`src/rtl/serial_adder_pkg.sv`:
```
// Shared types for the bit-serial adder: FSM state encoding and counter width.
package serial_adder_pkg;
  typedef enum logic [1:0] {IDLE = 2'd0, SHIFT = 2'd1, DONE = 2'd2} state_e;
  localparam int WIDTH_DEF = 8;
  localparam int CNT_W     = $clog2(WIDTH_DEF);
endpackage

```
`src/rtl/serial_adder_ctrl_if.sv`:
```
// Request/result bundle of the bit-serial adder; master drives operands, slave returns results.
interface serial_adder_ctrl_if #(parameter int WIDTH = 8);
  logic             start;
  logic [WIDTH-1:0] a;
  logic [WIDTH-1:0] b;
  logic             cin;
  logic             sub;
  logic             busy;
  logic             done;
  logic [WIDTH-1:0] sum;
  logic             cout;
  logic             overflow;

  modport master (output start, a, b, cin, sub,
                  input  busy, done, sum, cout, overflow);
  modport slave  (input  start, a, b, cin, sub,
                  output busy, done, sum, cout, overflow);
endinterface

```
`src/rtl/fa_bit_cell.sv`:
```
// Combinational single-bit full adder used as the serial datapath.
module fa_bit_cell (
  input  logic a_i,
  input  logic b_i,
  input  logic ci_i,
  output logic s_o,
  output logic co_o
);
  assign s_o  = a_i ^ b_i ^ ci_i;
  assign co_o = (a_i & b_i) | (ci_i & (a_i ^ b_i));
endmodule

```
`src/rtl/serial_adder_ctrl.sv`:
```
// Bit-serial adder controller: LSB-first through one full-adder cell, carry kept in a FF.
// Define SERIAL_SUB_EN to enable a-b via the sub input.
module serial_adder_ctrl
  import serial_adder_pkg::*;
#(
  parameter int WIDTH = 8
) (
  input  logic               clk,
  input  logic               rst_n,
  serial_adder_ctrl_if.slave bus
);
  localparam int            CW     = $clog2(WIDTH);
  localparam logic [CW-1:0] LAST   = CW'(WIDTH - 1);
  localparam logic [CW-1:0] PENULT = CW'(WIDTH - 2);

  state_e           state_q, state_d;
  logic [WIDTH-1:0] a_sh_q, a_sh_d, b_sh_q, b_sh_d;
  logic [WIDTH-1:0] sum_sh_q, sum_sh_d, sum_q, sum_d;
  logic [CW-1:0]    cnt_q, cnt_d;
  logic             carry_q, carry_d, c_msb_q, c_msb_d;
  logic             cout_q, cout_d, ovf_q, ovf_d;
  logic             fa_s, fa_co;

`ifndef SERIAL_SUB_EN
  logic unused_sub;
  assign unused_sub = bus.sub;
`endif

  fa_bit_cell u_fa (
    .a_i  (a_sh_q[0]),
    .b_i  (b_sh_q[0]),
    .ci_i (carry_q),
    .s_o  (fa_s),
    .co_o (fa_co)
  );

  always_comb begin
    state_d  = state_q;
    a_sh_d   = a_sh_q;
    b_sh_d   = b_sh_q;
    sum_sh_d = sum_sh_q;
    cnt_d    = cnt_q;
    carry_d  = carry_q;
    c_msb_d  = c_msb_q;
    sum_d    = sum_q;
    cout_d   = cout_q;
    ovf_d    = ovf_q;
    case (state_q)
      IDLE: begin
        if (bus.start) begin
          state_d  = SHIFT;
          a_sh_d   = bus.a;
          b_sh_d   = bus.b;
          carry_d  = bus.cin;
          cnt_d    = '0;
          sum_sh_d = '0;
          c_msb_d  = 1'b0;
`ifdef SERIAL_SUB_EN
          // two's-complement subtract: a + ~b + 1
          if (bus.sub) begin
            b_sh_d  = ~bus.b;
            carry_d = 1'b1;
          end
`endif
        end
      end
      SHIFT: begin
        sum_sh_d = {fa_s, sum_sh_q[WIDTH-1:1]};
        a_sh_d   = a_sh_q >> 1;
        b_sh_d   = b_sh_q >> 1;
        carry_d  = fa_co;
        cnt_d    = cnt_q + 1'b1;
        // carry produced by bit WIDTH-2 is the carry into the MSB
        if (cnt_q == PENULT) c_msb_d = fa_co;
        if (cnt_q == LAST) begin
          state_d = DONE;
          sum_d   = {fa_s, sum_sh_q[WIDTH-1:1]};
          cout_d  = fa_co;
          ovf_d   = c_msb_q ^ fa_co;
        end
      end
      DONE:    state_d = IDLE;
      default: state_d = IDLE;
    endcase
  end

  always_ff @(posedge clk or negedge rst_n) begin
    if (!rst_n) begin
      state_q  <= IDLE;
      a_sh_q   <= '0;
      b_sh_q   <= '0;
      sum_sh_q <= '0;
      cnt_q    <= '0;
      carry_q  <= 1'b0;
      c_msb_q  <= 1'b0;
      sum_q    <= '0;
      cout_q   <= 1'b0;
      ovf_q    <= 1'b0;
    end else begin
      state_q  <= state_d;
      a_sh_q   <= a_sh_d;
      b_sh_q   <= b_sh_d;
      sum_sh_q <= sum_sh_d;
      cnt_q    <= cnt_d;
      carry_q  <= carry_d;
      c_msb_q  <= c_msb_d;
      sum_q    <= sum_d;
      cout_q   <= cout_d;
      ovf_q    <= ovf_d;
    end
  end

  assign bus.busy     = (state_q != IDLE);
  assign bus.done     = (state_q == DONE);
  assign bus.sum      = sum_q;
  assign bus.cout     = cout_q;
  assign bus.overflow = ovf_q;
endmodule

```
`src/flat_wrapper.sv`:
```
// flat-port wrapper written by rule: the top's interface ports become plain ports
module serial_adder_ctrl_flat import serial_adder_pkg::*;
#(
  parameter int WIDTH = 8
)
  (clk, rst_n, bus_start, bus_a, bus_b, bus_cin, bus_sub, bus_busy, bus_done, bus_sum, bus_cout, bus_overflow);
  serial_adder_ctrl_if #(.WIDTH(WIDTH)) bus_i ();
  input  logic clk;
  input  logic rst_n;
  input wire logic [$bits(bus_i.start)-1:0] bus_start;
  input wire logic [$bits(bus_i.a)-1:0] bus_a;
  input wire logic [$bits(bus_i.b)-1:0] bus_b;
  input wire logic [$bits(bus_i.cin)-1:0] bus_cin;
  input wire logic [$bits(bus_i.sub)-1:0] bus_sub;
  output wire logic [$bits(bus_i.busy)-1:0] bus_busy;
  output wire logic [$bits(bus_i.done)-1:0] bus_done;
  output wire logic [$bits(bus_i.sum)-1:0] bus_sum;
  output wire logic [$bits(bus_i.cout)-1:0] bus_cout;
  output wire logic [$bits(bus_i.overflow)-1:0] bus_overflow;
  assign bus_i.start = bus_start;
  assign bus_i.a = bus_a;
  assign bus_i.b = bus_b;
  assign bus_i.cin = bus_cin;
  assign bus_i.sub = bus_sub;
  assign bus_busy = bus_i.busy;
  assign bus_done = bus_i.done;
  assign bus_sum = bus_i.sum;
  assign bus_cout = bus_i.cout;
  assign bus_overflow = bus_i.overflow;
  serial_adder_ctrl #(.WIDTH(WIDTH)) u_core (.clk(clk), .rst_n(rst_n), .bus(bus_i));
endmodule
```
`config.mk`:
```
export PLATFORM = asap7
export DESIGN_NAME = serial_adder_ctrl_flat
export DESIGN_NICKNAME = d
export VERILOG_FILES = /design/src/rtl/serial_adder_pkg.sv /design/src/rtl/serial_adder_ctrl_if.sv /design/src/rtl/fa_bit_cell.sv /design/src/rtl/serial_adder_ctrl.sv /design/src/flat_wrapper.sv
export SDC_FILE = /design/constraint.sdc
export NUM_CORES = 1
export LEC_CHECK = 0
export ABC_AREA = 1
export BUFFER_PORTS_ARGS = -buffer_cell BUFx2_ASAP7_75t_R
export CAP_MARGIN = 20
export CORE_ASPECT_RATIO = 0.75
export CORE_UTILIZATION = 50
export CORNER = WC
export CTS_CLUSTER_SIZE = 25
export DETAILED_ROUTE_END_ITERATION = 12
export GPL_ROUTABILITY_DRIVEN = 0
export MAX_ROUTING_LAYER = M5
export PLACE_DENSITY = 0.71
export SLEW_MARGIN = 30
export SYNTH_ARGS = -nofsm -noshare
export SYNTH_HDL_FRONTEND = slang
export SYNTH_SLANG_ARGS = --single-unit
export TNS_END_PERCENT = 20
```
`constraint.sdc`:
```
# times in ps, capacitances in fF
create_clock -name clk -period 460 [get_ports clk]
set_clock_uncertainty 20 [all_clocks]
set_input_delay 69 -clock clk [delete_from_list [all_inputs] [get_ports clk]]
set_output_delay 69 -clock clk [all_outputs]
set_load 5 [all_outputs]
```
# Yosys cells after proc, flatten, opt, wreduce, memory -nomap -nowiden
# Index checks and enable logic that the tools add are counted.
# W data, S select, Z words.
dict set report totals {
  ff_bits 41
  inputBits 21
  elab_cells 47
}
dict set report classes {
  addsub 1
  n_eq_ne 7
  muxes 16
  bitwise_logic 6
  n_reduce_logical 7
}
# cell n
set ops {}
lappend ops {{$pmux W8 S2} 3}
lappend ops {{$mux W8} 3}
lappend ops {{$eq A3 B3 Y1 const B} 2}
lappend ops {{$pmux W3 S2} 1}
lappend ops {{$reduce_and A2 Y1} 3}
lappend ops {{$mux W2} 2}
lappend ops {{$ne A2 B1 Y1 const B} 2}
lappend ops {{$pmux W1 S2} 2}
lappend ops {{$pmux W2 S2} 1}
lappend ops {{$reduce_bool A2 Y1} 2}
lappend ops {{$add A3 B1 Y3 const B} 1}
lappend ops {{$mux W1} 3}
lappend ops {{$mux W3} 1}
lappend ops {{$reduce_and A3 Y1} 1}
lappend ops {{$xor A1 B1 Y1} 3}
lappend ops {{$and A1 B1 Y1} 2}
lappend ops {{$eq A2 B1 Y1 const B} 1}
lappend ops {{$eq A2 B2 Y1 const B} 1}
lappend ops {{$logic_not A2 Y1} 1}
lappend ops {{$ne A2 B2 Y1 const B} 1}
lappend ops {{$or A1 B1 Y1} 1}

# Logic depth before layout (Yosys ltp)
# Gate-level depths: netlist (run 1).
dict set report depth {
  ltp_word 5
  depth_mapped 7
}

# Cells and area by module
# A second synthesis (run 1) with hierarchy kept.
dict set report unflattened {
  cells_unflattened 198
  area_unflattened_um2 30.793
}
# module instances cells_each area_each_um2
set by_module_without_submodules {}
lappend by_module_without_submodules {serial_adder_ctrl 1 195 30.443}
lappend by_module_without_submodules {fa_bit_cell 1 3 0.350}

# Worst setup path before layout (run 1)
# No wires, ideal clock.
dict set report synth_path {
  path_type {reg-to-reg}
  startpoint {reg u_core.state_q[0]}
  endpoint {reg u_core.sum_sh_q[1]}
  t_arrival_ps 314.0
  required_time_ps 399.4
  setup_slack_ps 85.5
  stages_incl_launch_ff 7
  n_path_buf 2
  path_cell_list {DFFASRHQNx1 > BUFx6f > INVx5 > OAI21x1 > INVx4 > BUFx6f > OAI22x1}
}
dict set report synth_between {
  elab_chain_cells 3
  word_cells_on_any_way 6
  cone_classes {eq/ne: 2; mux: 1; reduce/logical: 3}
}
# element line
set synth_rtl {}
lappend synth_rtl {{from (decl)} serial_adder_ctrl.sv:16} ;# state_e state_q, state_d;
lappend synth_rtl {{from (signal assigned)} serial_adder_ctrl.sv:100} ;# state_q <= state_d;
lappend synth_rtl {{$eq A2 B1 Y1 / $logic_not A2 Y1 (equally long branches)} serial_adder_ctrl.sv:48} ;# case (state_q)
lappend synth_rtl {{$reduce_bool A2 Y1 (no line) / $ne A2 B2 Y1 (equally long branches)} --}
lappend synth_rtl {{$reduce_and A2 Y1 (no line)} --}
lappend synth_rtl {{to (signal assigned)} serial_adder_ctrl.sv:103} ;# sum_sh_q <= sum_sh_d;
lappend synth_rtl {{to (decl)} serial_adder_ctrl.sv:18} ;# logic [WIDTH-1:0] sum_sh_q, sum_sh_d, sum_q, sum_d;
# Several ways; a longest one is shown, not always the timed one.
# A chain may end at the register's enable or synchronous reset.

# Worst setup path after layout (run 1)
dict set report layout_path {
  startpoint {reg u_core.state_q[0]}
  endpoint {out bus_busy}
}
dict set report layout_between {
  elab_chain_cells 1
}
# element line
set layout_rtl {}
lappend layout_rtl {{$reduce_bool A2 Y1} serial_adder_ctrl.sv:113} ;# assign bus.busy = (state_q != IDLE);
lappend layout_rtl {{to (decl)} flat_wrapper.sv:15} ;# output wire logic [$bits(bus_i.busy)-1:0] bus_busy;
# No other way between the ends.

==> results of run 1 <==
==> sequential cells by signal (all words and copies together), names as in the netlist <==
register,cells
u_core.a_sh_q,8
u_core.b_sh_q,8
u_core.bus.cout,1
u_core.bus.overflow,1
u_core.bus.sum,8
u_core.c_msb_q,1
u_core.carry_q,1
u_core.cnt_q,3
u_core.state_q,2
u_core.sum_sh_q,7
==> area by class of cell <==
class                      instances  area (um^2)
fill                             349         21.4
timing repair buffer              50         3.67
clock buffer                       5        0.365
tie                               40         1.75
inverter                          32         1.52
clock inverter                     3        0.277
sequential                        40         15.2
multi-input combinational        107         12.2
tap                               48         1.40
==> what timing repair did <==
item                      in CTS  in global routing
hold buffers                  11                  0
setup buffers                  0                  0
hold endpoints to repair      33                  0
==> power by group <==
group	total (mW)	internal [mW]	switching [mW]	leakage (nW)
combinational	0.213	0.0823	0.130	210
clock	0.0403	0.0119	0.0285	9.31
sequential	0.152	0.126	0.0259	88.7
total	0.405	0.220	0.185	308
==> critical path: cells and delay by family, from the launching register on <==
family                 cells  cell delay, ps
buffers and inverters      2             110
AND/OR/NAND/NOR            1              29
flip-flops                 1             125
==> layout by cell type (no fill, tap or decap) <==
cell         count
INVx4            2
OA21x2           1
INVx6            1
XNOR2x2          1
FAx1             1
OAI21x1         39
AO22x2           5
TIEHIx1         40
DFFASRHQNx1     40
INVx5            1
INVx3            1
NAND3x1          2
BUFx3            2
AND2x2           8
OAI22x1          2
NOR2x1          10
AOI22x1          7
OR3x1            7
BUFx2           53
XOR2x2           1
NAND2x2          1
INVx2            1
AO22x1           3
AOI21x1         10
INVx1           29
NAND2x1          9
==> cells by family after synthesis <==
group                      Yosys count
other                                1
adders and majority gates            1
buffers and inverters               43
DFF                                 40
AOI/OAI and AO/OA                   67
and+or+nand+nor                     37
xor gates and xnor gates             2
==> how the worst max path moves through the flow <==
| stage | slack (ps) | from | depth (start not counted) | end |
|---|---|---|---|---|
| floorplan | 85 | u_core.state_q[0] | 6 | u_core.sum_sh_q[1] |
| global placement | 82 | u_core.state_q[0] | 5 | u_core.a_sh_q[4] |
| global route | 10 | u_core.state_q[0] | 3 | bus_busy |
| finish | 24 | u_core.state_q[0] | 3 | bus_busy |
| CTS | 22 | u_core.state_q[0] | 3 | bus_busy |
| detailed placement | 78 | u_core.state_q[0] | 5 | u_core.a_sh_q[2] |
==> metal layers <==
metal  vias up  track usage (%)  share of wire, %
M4          26             2.26               8.3
M1         749                -                 -
M6           0                -                 0
M7           -                -                 0
M3         111             12.1                47
M5           0             2.66               4.7
M2        1036             15.4                40
==> impl_metrics.tcl, run 1 <==
set metrics [dict create \
    status "completed" \
    clkTransAtPathRegs_ps 62 \
    viasPerCell 5.91 \
    final_cell_count_no_fill 325 \
    reg2reg_slack_ps 70 \
    rr_worst_depth 5 \
    core_um2 57.7 \
    worstMarginPinSlew_ps 183 \
    rsz0062_at_grt "no" \
    clockBufferDepth 2 \
    cellLeakagePower_nw 308 \
    dp.cells 306 \
    arrival_ps 347 \
    r2r-start "u_core.state_q[0]" \
    drv_slew 0 \
    drt_iter0_drc 45 \
    clk_latency_ps 83 \
    critPathMostFrequentCell "BUFx2" \
    root_buffer "BUFx2" \
    grt_max_degree 25 \
    drtAntennaViolNets 0 \
    finalHoldViolCount 0 \
    grt_pass1_wl_um 821 \
    worst-endpoint-required_ps 371 \
    synth_top_cell_by_area "DFFASRHQNx1" \
    antennaDiodeCount 0 \
    die_w_um 10.9 \
    cp_max_fo 9 \
    drc_errors 0 \
    post_cts_resized 0 \
    synth-simple-area-share_pct 11.5 \
    cts_sinks 40 \
    dp_hpwl_um 348 \
    period_needed_ps 436 \
    path_cells "BUFx2 > NAND2x1 > BUFx2" \
    synthAdderAreaFrac_pct 0.681 \
    post-place-ws_ps 78.3 \
    drv_cap 0 \
    grt_pass1_vias 1807 \
    die_area_um2 95.2 \
    io_buffers 31 \
    hold_path.class "input pin to async pin" \
    wirelength_um 470 \
    avgSynthCellArea_um2 0.157 \
    fin_hold_ws_ps 2.01 \
    cts_max_level 2 \
    cp-start-kind "flip-flop" \
    setup_tns_ps 0 \
    clock.fmax_mhz 2300 \
    synth_comb_area_leader "compound AO/OA/AOI/OAI gates" \
    num_rows 24 \
    p_per_area_nw_per_um2 11100 \
    max_stage_delay_ps 125 \
    wirelength_m2_um 187 \
    drive_gt1_share_pct 28.2 \
    post-route-cell-area_um2 36.4 \
    cts_tree "done" \
    fin_util_pct 63.0 \
    yosys_most_used_dff "DFFASRHQNx1" \
    ir_drop_uv 3050 \
    finalSetupViolations 0 \
    yosys_warnings 1 \
    num_io_pins 33 \
    synth.area.top_cells "DFFASRHQNx1 51%, OAI21x1 15%, INVx1 4.2%" \
    vias 1922 \
    yosysSeqAreaShare_pct 50.6 \
    synth_compound_area_share_pct 27.5 \
    slowest_stage "DFFASRHQNx1" \
    wl_m3_um 222 \
    async_reset_ff_share_pct 100 \
    nets 298 \
    synth.distinct_cells 25 \
    wl_m4_um 39 \
    die_h_um 8.71 \
    ys_seq_elements 40 \
    synth_top_cell_area_share_pct 50.6 \
    netlist_area_um2 30.0 \
    worst-setup-path-type "flip-flop to output port" \
    cts_buffers 5 \
    timing.final.ws_setup_ps 24.3 \
    place_area_um2 34.9 \
    end_kind "output port" \
    total_power_uw 405 \
    syn2layout_area_growth_pct 21.3 \
    grt_util_all_layers_pct 8.58 \
    finalCritPeriodShare_pct 94.7 \
    post_drt_wl_per_cell_um 1.45 \
    drt_pass1_iterations 4 \
    regToRegEndpoint "u_core.a_sh_q[2]" \
    ys_top_cells_by_count "40 x DFFASRHQNx1, 39 x OAI21x1, 29 x INVx1" \
    grt-ovfl-total 0 \
    max_slew_margin_pct 42.9 \
    start_util_pct 51.9 \
    synth_most_common_cell "DFFASRHQNx1" \
    syn-instance-count 191 \
    synthXorXnorAreaFrac_pct 1.07 \
]
Power figures use the tool's default switching activity.
==> inputs of run 2 (changes only) <==
--- a/config.mk
+++ b/config.mk
@@ -15,7 +15,7 @@
 export DETAILED_ROUTE_END_ITERATION = 12
 export GPL_ROUTABILITY_DRIVEN = 0
 export MAX_ROUTING_LAYER = M5
-export PLACE_DENSITY = 0.71
+export PLACE_DENSITY = 0.76
 export SLEW_MARGIN = 30
 export SYNTH_ARGS = -nofsm -noshare
 export SYNTH_HDL_FRONTEND = slang
==> impl_metrics.tcl, run 2 (same netlist as run 1, synthesis figures left out) <==
set metrics [dict create \
    p_per_area_nw_per_um2 11200 \
    die_h_um 8.71 \
    drc_errors 0 \
    num_io_pins 33 \
    drtAntennaViolNets 0 \
    hold_path.class "input pin to async pin" \
    core_um2 57.7 \
    root_buffer "BUFx2" \
    drt_pass1_iterations 3 \
    r2r-start "u_core.state_q[0]" \
    finalSetupViolations 0 \
    ff_latch_area_um2 15.2 \
    multi_input_area_um2 12.2 \
    layout_common_cells "51 x BUFx2, 40 x DFFASRHQNx1, 40 x TIEHIx1" \
    antennaDiodeCount 0 \
    start_util_pct 51.9 \
    drt_iter0_drc 21 \
    place_area_um2 34.8 \
    io_buffers 31 \
    grt_pass1_vias 1916 \
    rr_worst_depth 5 \
    status "completed" \
    post-route-cell-area_um2 36.3 \
    fin_hold_ws_ps 7.84 \
    dp_hpwl_um 333 \
    clockBufferDepth 2 \
    clk_latency_ps 83 \
    final_common_cell "BUFx2" \
    reg2reg_slack_ps 68 \
    grt-ovfl-total 0 \
    cts_tree "done" \
    period_needed_ps 432 \
    fin_util_pct 63.0 \
    wl_m3_um 226 \
    ctsHoldBuffers 11 \
    ir_drop_uv 3430 \
    cp_max_fo 5 \
    post_drt_wl_per_cell_um 1.44 \
    drive_gt1_share_pct 27.6 \
    post_cts_resized 0 \
    cellLeakagePower_nw 309 \
    wirelength_m2_um 186 \
    arrival_ps 343 \
    cts_max_level 2 \
    num_rows 24 \
    die_w_um 10.9 \
    vias 1894 \
    finalCritPeriodShare_pct 93.9 \
    die_area_um2 95.2 \
    worst-endpoint-required_ps 371 \
    max_slew_margin_pct 42.5 \
    dp.cells 304 \
    cp-start-kind "flip-flop" \
    wirelength_um 465 \
    regToRegEndpoint "u_core.a_sh_q[2]" \
    worstMarginPinSlew_ps 184 \
    cts_sinks 40 \
    syn2layout_area_growth_pct 21.3 \
    drv_slew 0 \
    grt_pass1_wl_um 830 \
    fillers 324 \
    grt_max_degree 41 \
    final_cell_count_no_fill 323 \
    post-cts-setup-buffers 0 \
    rsz0062_at_grt "no" \
    viasPerCell 5.86 \
    nets 296 \
    worst-setup-path-type "flip-flop to output port" \
    wl_m4_um 34 \
    setup_tns_ps 0 \
    drv_cap 0 \
    grt_util_all_layers_pct 8.64 \
    cts_buffers 5 \
    clock.fmax_mhz 2310 \
    finalHoldViolCount 0 \
    clkTransAtPathRegs_ps 61 \
    end_kind "output port" \
]
-- run 2: cell types whose count changed in the layout (fill, tap and decap cells not counted), sizes merged --
cell / delta
BUF: -1
INV: -1
-- run 2: routing by layer --
layer / track usage [%] / part of all wire [%] / up-vias
M1: - / - / 745
M2: 14.6 / 40 / 1036
M3: 13.5 / 49 / 90
M4: 1.92 / 7.3 / 23
M5: 2.35 / 3.7 / 0
M6: - / 0 / 0
M7: - / 0 / -
-- run 2: how the worst max path moves through the flow --
stage	startpoint	end	slack, ps
final	u_core.state_q[1]	bus_busy	28
after detailed placement	u_core.state_q[1]	u_core.a_sh_q[1]	71
after CTS	u_core.state_q[1]	bus_busy	23
after global placement	u_core.state_q[0]	u_core.a_sh_q[3]	76
after global routing	u_core.state_q[1]	bus_busy	14
after floorplan	u_core.state_q[0]	u_core.sum_sh_q[1]	85
-- run 2: metrics by stage --
step                setup slack, ps  power, mW
floorplan                      85.5      0.341
global placement               76.3      0.364
detailed placement             71.1      0.368
CTS                            23.2      0.412
global route                   14.0      0.426
finish                         27.9      0.408
-- run 2: critical path, cell delays in order, from the launching register on --
cell,delay (ps)
DFFASRHQNx1,139
BUFx2,59
NAND2x1,19
BUFx2,46
-- run 2: cell type report --
class | instances | share of cell area [%]
tap | 48 | 3.85
inverter | 32 | 4.17
multi-input combinational | 107 | 33.6
timing repair buffer | 48 | 9.87
clock inverter | 2 | 0.481
clock buffer | 6 | 1.48
sequential | 40 | 41.7
tie | 40 | 4.81
-- run 2: report_power, final --
part,internal (mW),leakage [nW],switching [mW]
Combinational,0.0825,209,0.130
Clock,0.0164,10.8,0.0274
Sequential,0.126,88.7,0.0263
==> inputs of run 3 (changes only) <==
--- a/config.mk
+++ b/config.mk
@@ -9,8 +9,10 @@
 export BUFFER_PORTS_ARGS = -buffer_cell BUFx2_ASAP7_75t_R
 export CAP_MARGIN = 20
 export CORE_ASPECT_RATIO = 0.75
+export CORE_MARGIN = 1.2
 export CORE_UTILIZATION = 50
 export CORNER = WC
+export CTS_CLUSTER_DIAMETER = 15
 export CTS_CLUSTER_SIZE = 25
 export DETAILED_ROUTE_END_ITERATION = 12
 export GPL_ROUTABILITY_DRIVEN = 0
==> constraint.sdc (replaced) <==
# times in ps, capacitances in fF
create_clock -name clk -period 400 [get_ports clk]
set_clock_uncertainty 20 [all_clocks]
set_input_delay 60 -clock clk [delete_from_list [all_inputs] [get_ports clk]]
set_output_delay 60 -clock clk [all_outputs]
set_load 5 [all_outputs]
==> impl_metrics.tcl, run 3 (same netlist as run 1, synthesis figures left out) <==
set metrics [dict create \
    die_w_um 11.3 \
    ir_drop_uv 3220 \
    drv_cap 0 \
    clock.fmax_mhz 2600 \
    drc_errors 0 \
    status "completed" \
    clk_latency_ps 82 \
    cts_max_level 2 \
    start_util_pct 52.2 \
    clkTransAtPathRegs_ps 56 \
    critical_path.top_delay_family "flip-flops" \
    path_cells "BUFx3 > NAND2x1 > BUFx2" \
    slowest_stage "DFFASRHQNx1" \
    drive_gt1_share_pct 30.2 \
    die_area_um2 103 \
    final_cell_count_no_fill 333 \
    fin_hold_ws_ps 5.08 \
    num_io_pins 33 \
    io_buffers 31 \
    cp-start-kind "flip-flop" \
    finalSetupViolations 0 \
    core_um2 57.4 \
    vias 2034 \
    antennaDiodeCount 0 \
    period_needed_ps 385 \
    layout_common_cells "57 x BUFx2, 40 x DFFASRHQNx1, 40 x TIEHIx1" \
    num_rows 24 \
    syn2layout_area_growth_pct 23.9 \
    drtAntennaViolNets 0 \
    cp_max_fo 9 \
    end_kind "output port" \
    finalHoldViolCount 0 \
    cts_buffers 5 \
    fillers 310 \
    grt_max_degree 22 \
    crit_buf_inv 2 \
    drv_slew 0 \
    clockBufferDepth 2 \
    grt_pass1_vias 1941 \
    grt_pass1_wl_um 869 \
    fin_util_pct 64.7 \
    worstMarginPinSlew_ps 179 \
    dp.cells 307 \
    wirelength_um 502 \
    dp_hpwl_um 357 \
    cts_sinks 40 \
    timing.final.ws_setup_ps 15.2 \
    hold_path.class "input pin to async pin" \
    viasPerCell 6.11 \
    max_slew_margin_pct 44.0 \
    post_drt_wl_per_cell_um 1.51 \
    worst-endpoint-required_ps 320 \
    die_h_um 9.11 \
    post-place-ws_ps 31.1 \
    grt-ovfl-total 0 \
    rsz0062_at_grt "yes" \
    drt_iter0_drc 41 \
    p_per_area_nw_per_um2 12800 \
    arrival_ps 305 \
    nets 306 \
    cts_tree "done" \
    final_common_cell "BUFx2" \
    max_stage_delay_ps 105 \
    cellLeakagePower_nw 322 \
    worst-setup-path-type "flip-flop to output port" \
    finalCritPeriodShare_pct 96.2 \
    grt_util_all_layers_pct 8.78 \
    root_buffer "BUFx2" \
    drt_pass1_iterations 2 \
]
==> run 3: repair_timing <==
action,CTS,global route
setup buffers,2,0
hold endpoints to repair,31,4
gates resized for setup,0,2
setup endpoints to repair,1,2
hold buffers,12,4
==> run 3: power breakdown <==
| group | switching, mW | internal, mW |
|---|---|---|
| combinational | 0.155 | 0.0989 |
| clock | 0.0315 | 0.0188 |
| sequential | 0.0269 | 0.144 |
| total | 0.214 | 0.262 |
==> run 3: layout make-up <==
class	count	area [um^2]	area share, %
multi-input combinational	107	12.2	32.9
clock buffer	6	0.539	1.45
sequential	40	15.2	40.8
clock inverter	2	0.175	0.471
tap	48	1.40	3.77
timing repair buffer	58	4.37	11.8
inverter	32	1.52	4.08
tie	40	1.75	4.71
==> run 3: tightest hold or removal path, delay by kind of cell <==
kind     cells  cell delay [ps]
buf+inv      3               95
==> run 3: final timing paths <==
kind / slack [ps] / end / from / depth (start not counted)
min in group clk: 5 / u_core.b_sh_q[0] / bus_b[0] / 4
setup / recovery: 15 / bus_busy / u_core.state_q[0] / 3
setup reg to reg: 25 / u_core.b_sh_q[5] / u_core.state_q[1] / 6
hold / removal: 5 / u_core.a_sh_q[6] / rst_n / 3
hold reg to reg: 58 / u_core.bus.sum[2] / u_core.sum_sh_q[3] / 1
max in group asynchronous: 291 / u_core.a_sh_q[7] / rst_n / 3
==> run 3: through the flow <==
| step | area (um^2) | setup TNS (ps) | power (mW) |
|---|---|---|---|
| 5_1_grt | 37.1 | -0.167 | 0.497 |
| 3_5_place_dp | 35.1 | 0 | 0.425 |
| 2_1_floorplan | 31.7 | 0 | 0.392 |
| 6_report | 37.1 | 0 | 0.476 |
| 4_1_cts | 36.8 | 0 | 0.477 |
| 3_3_place_gp | 35.1 | 0 | 0.421 |
==> run 3: routing by layer <==
metal | track usage (%) | vias to the layer above | routed length (um)
M5 | 2.59 | 0 | 25
M1 | - | 765 | -
M4 | 2.53 | 26 | 47
M7 | - | - | 0
M3 | 13.1 | 87 | 237
M6 | - | 0 | 0
M2 | 14.9 | 1156 | 192
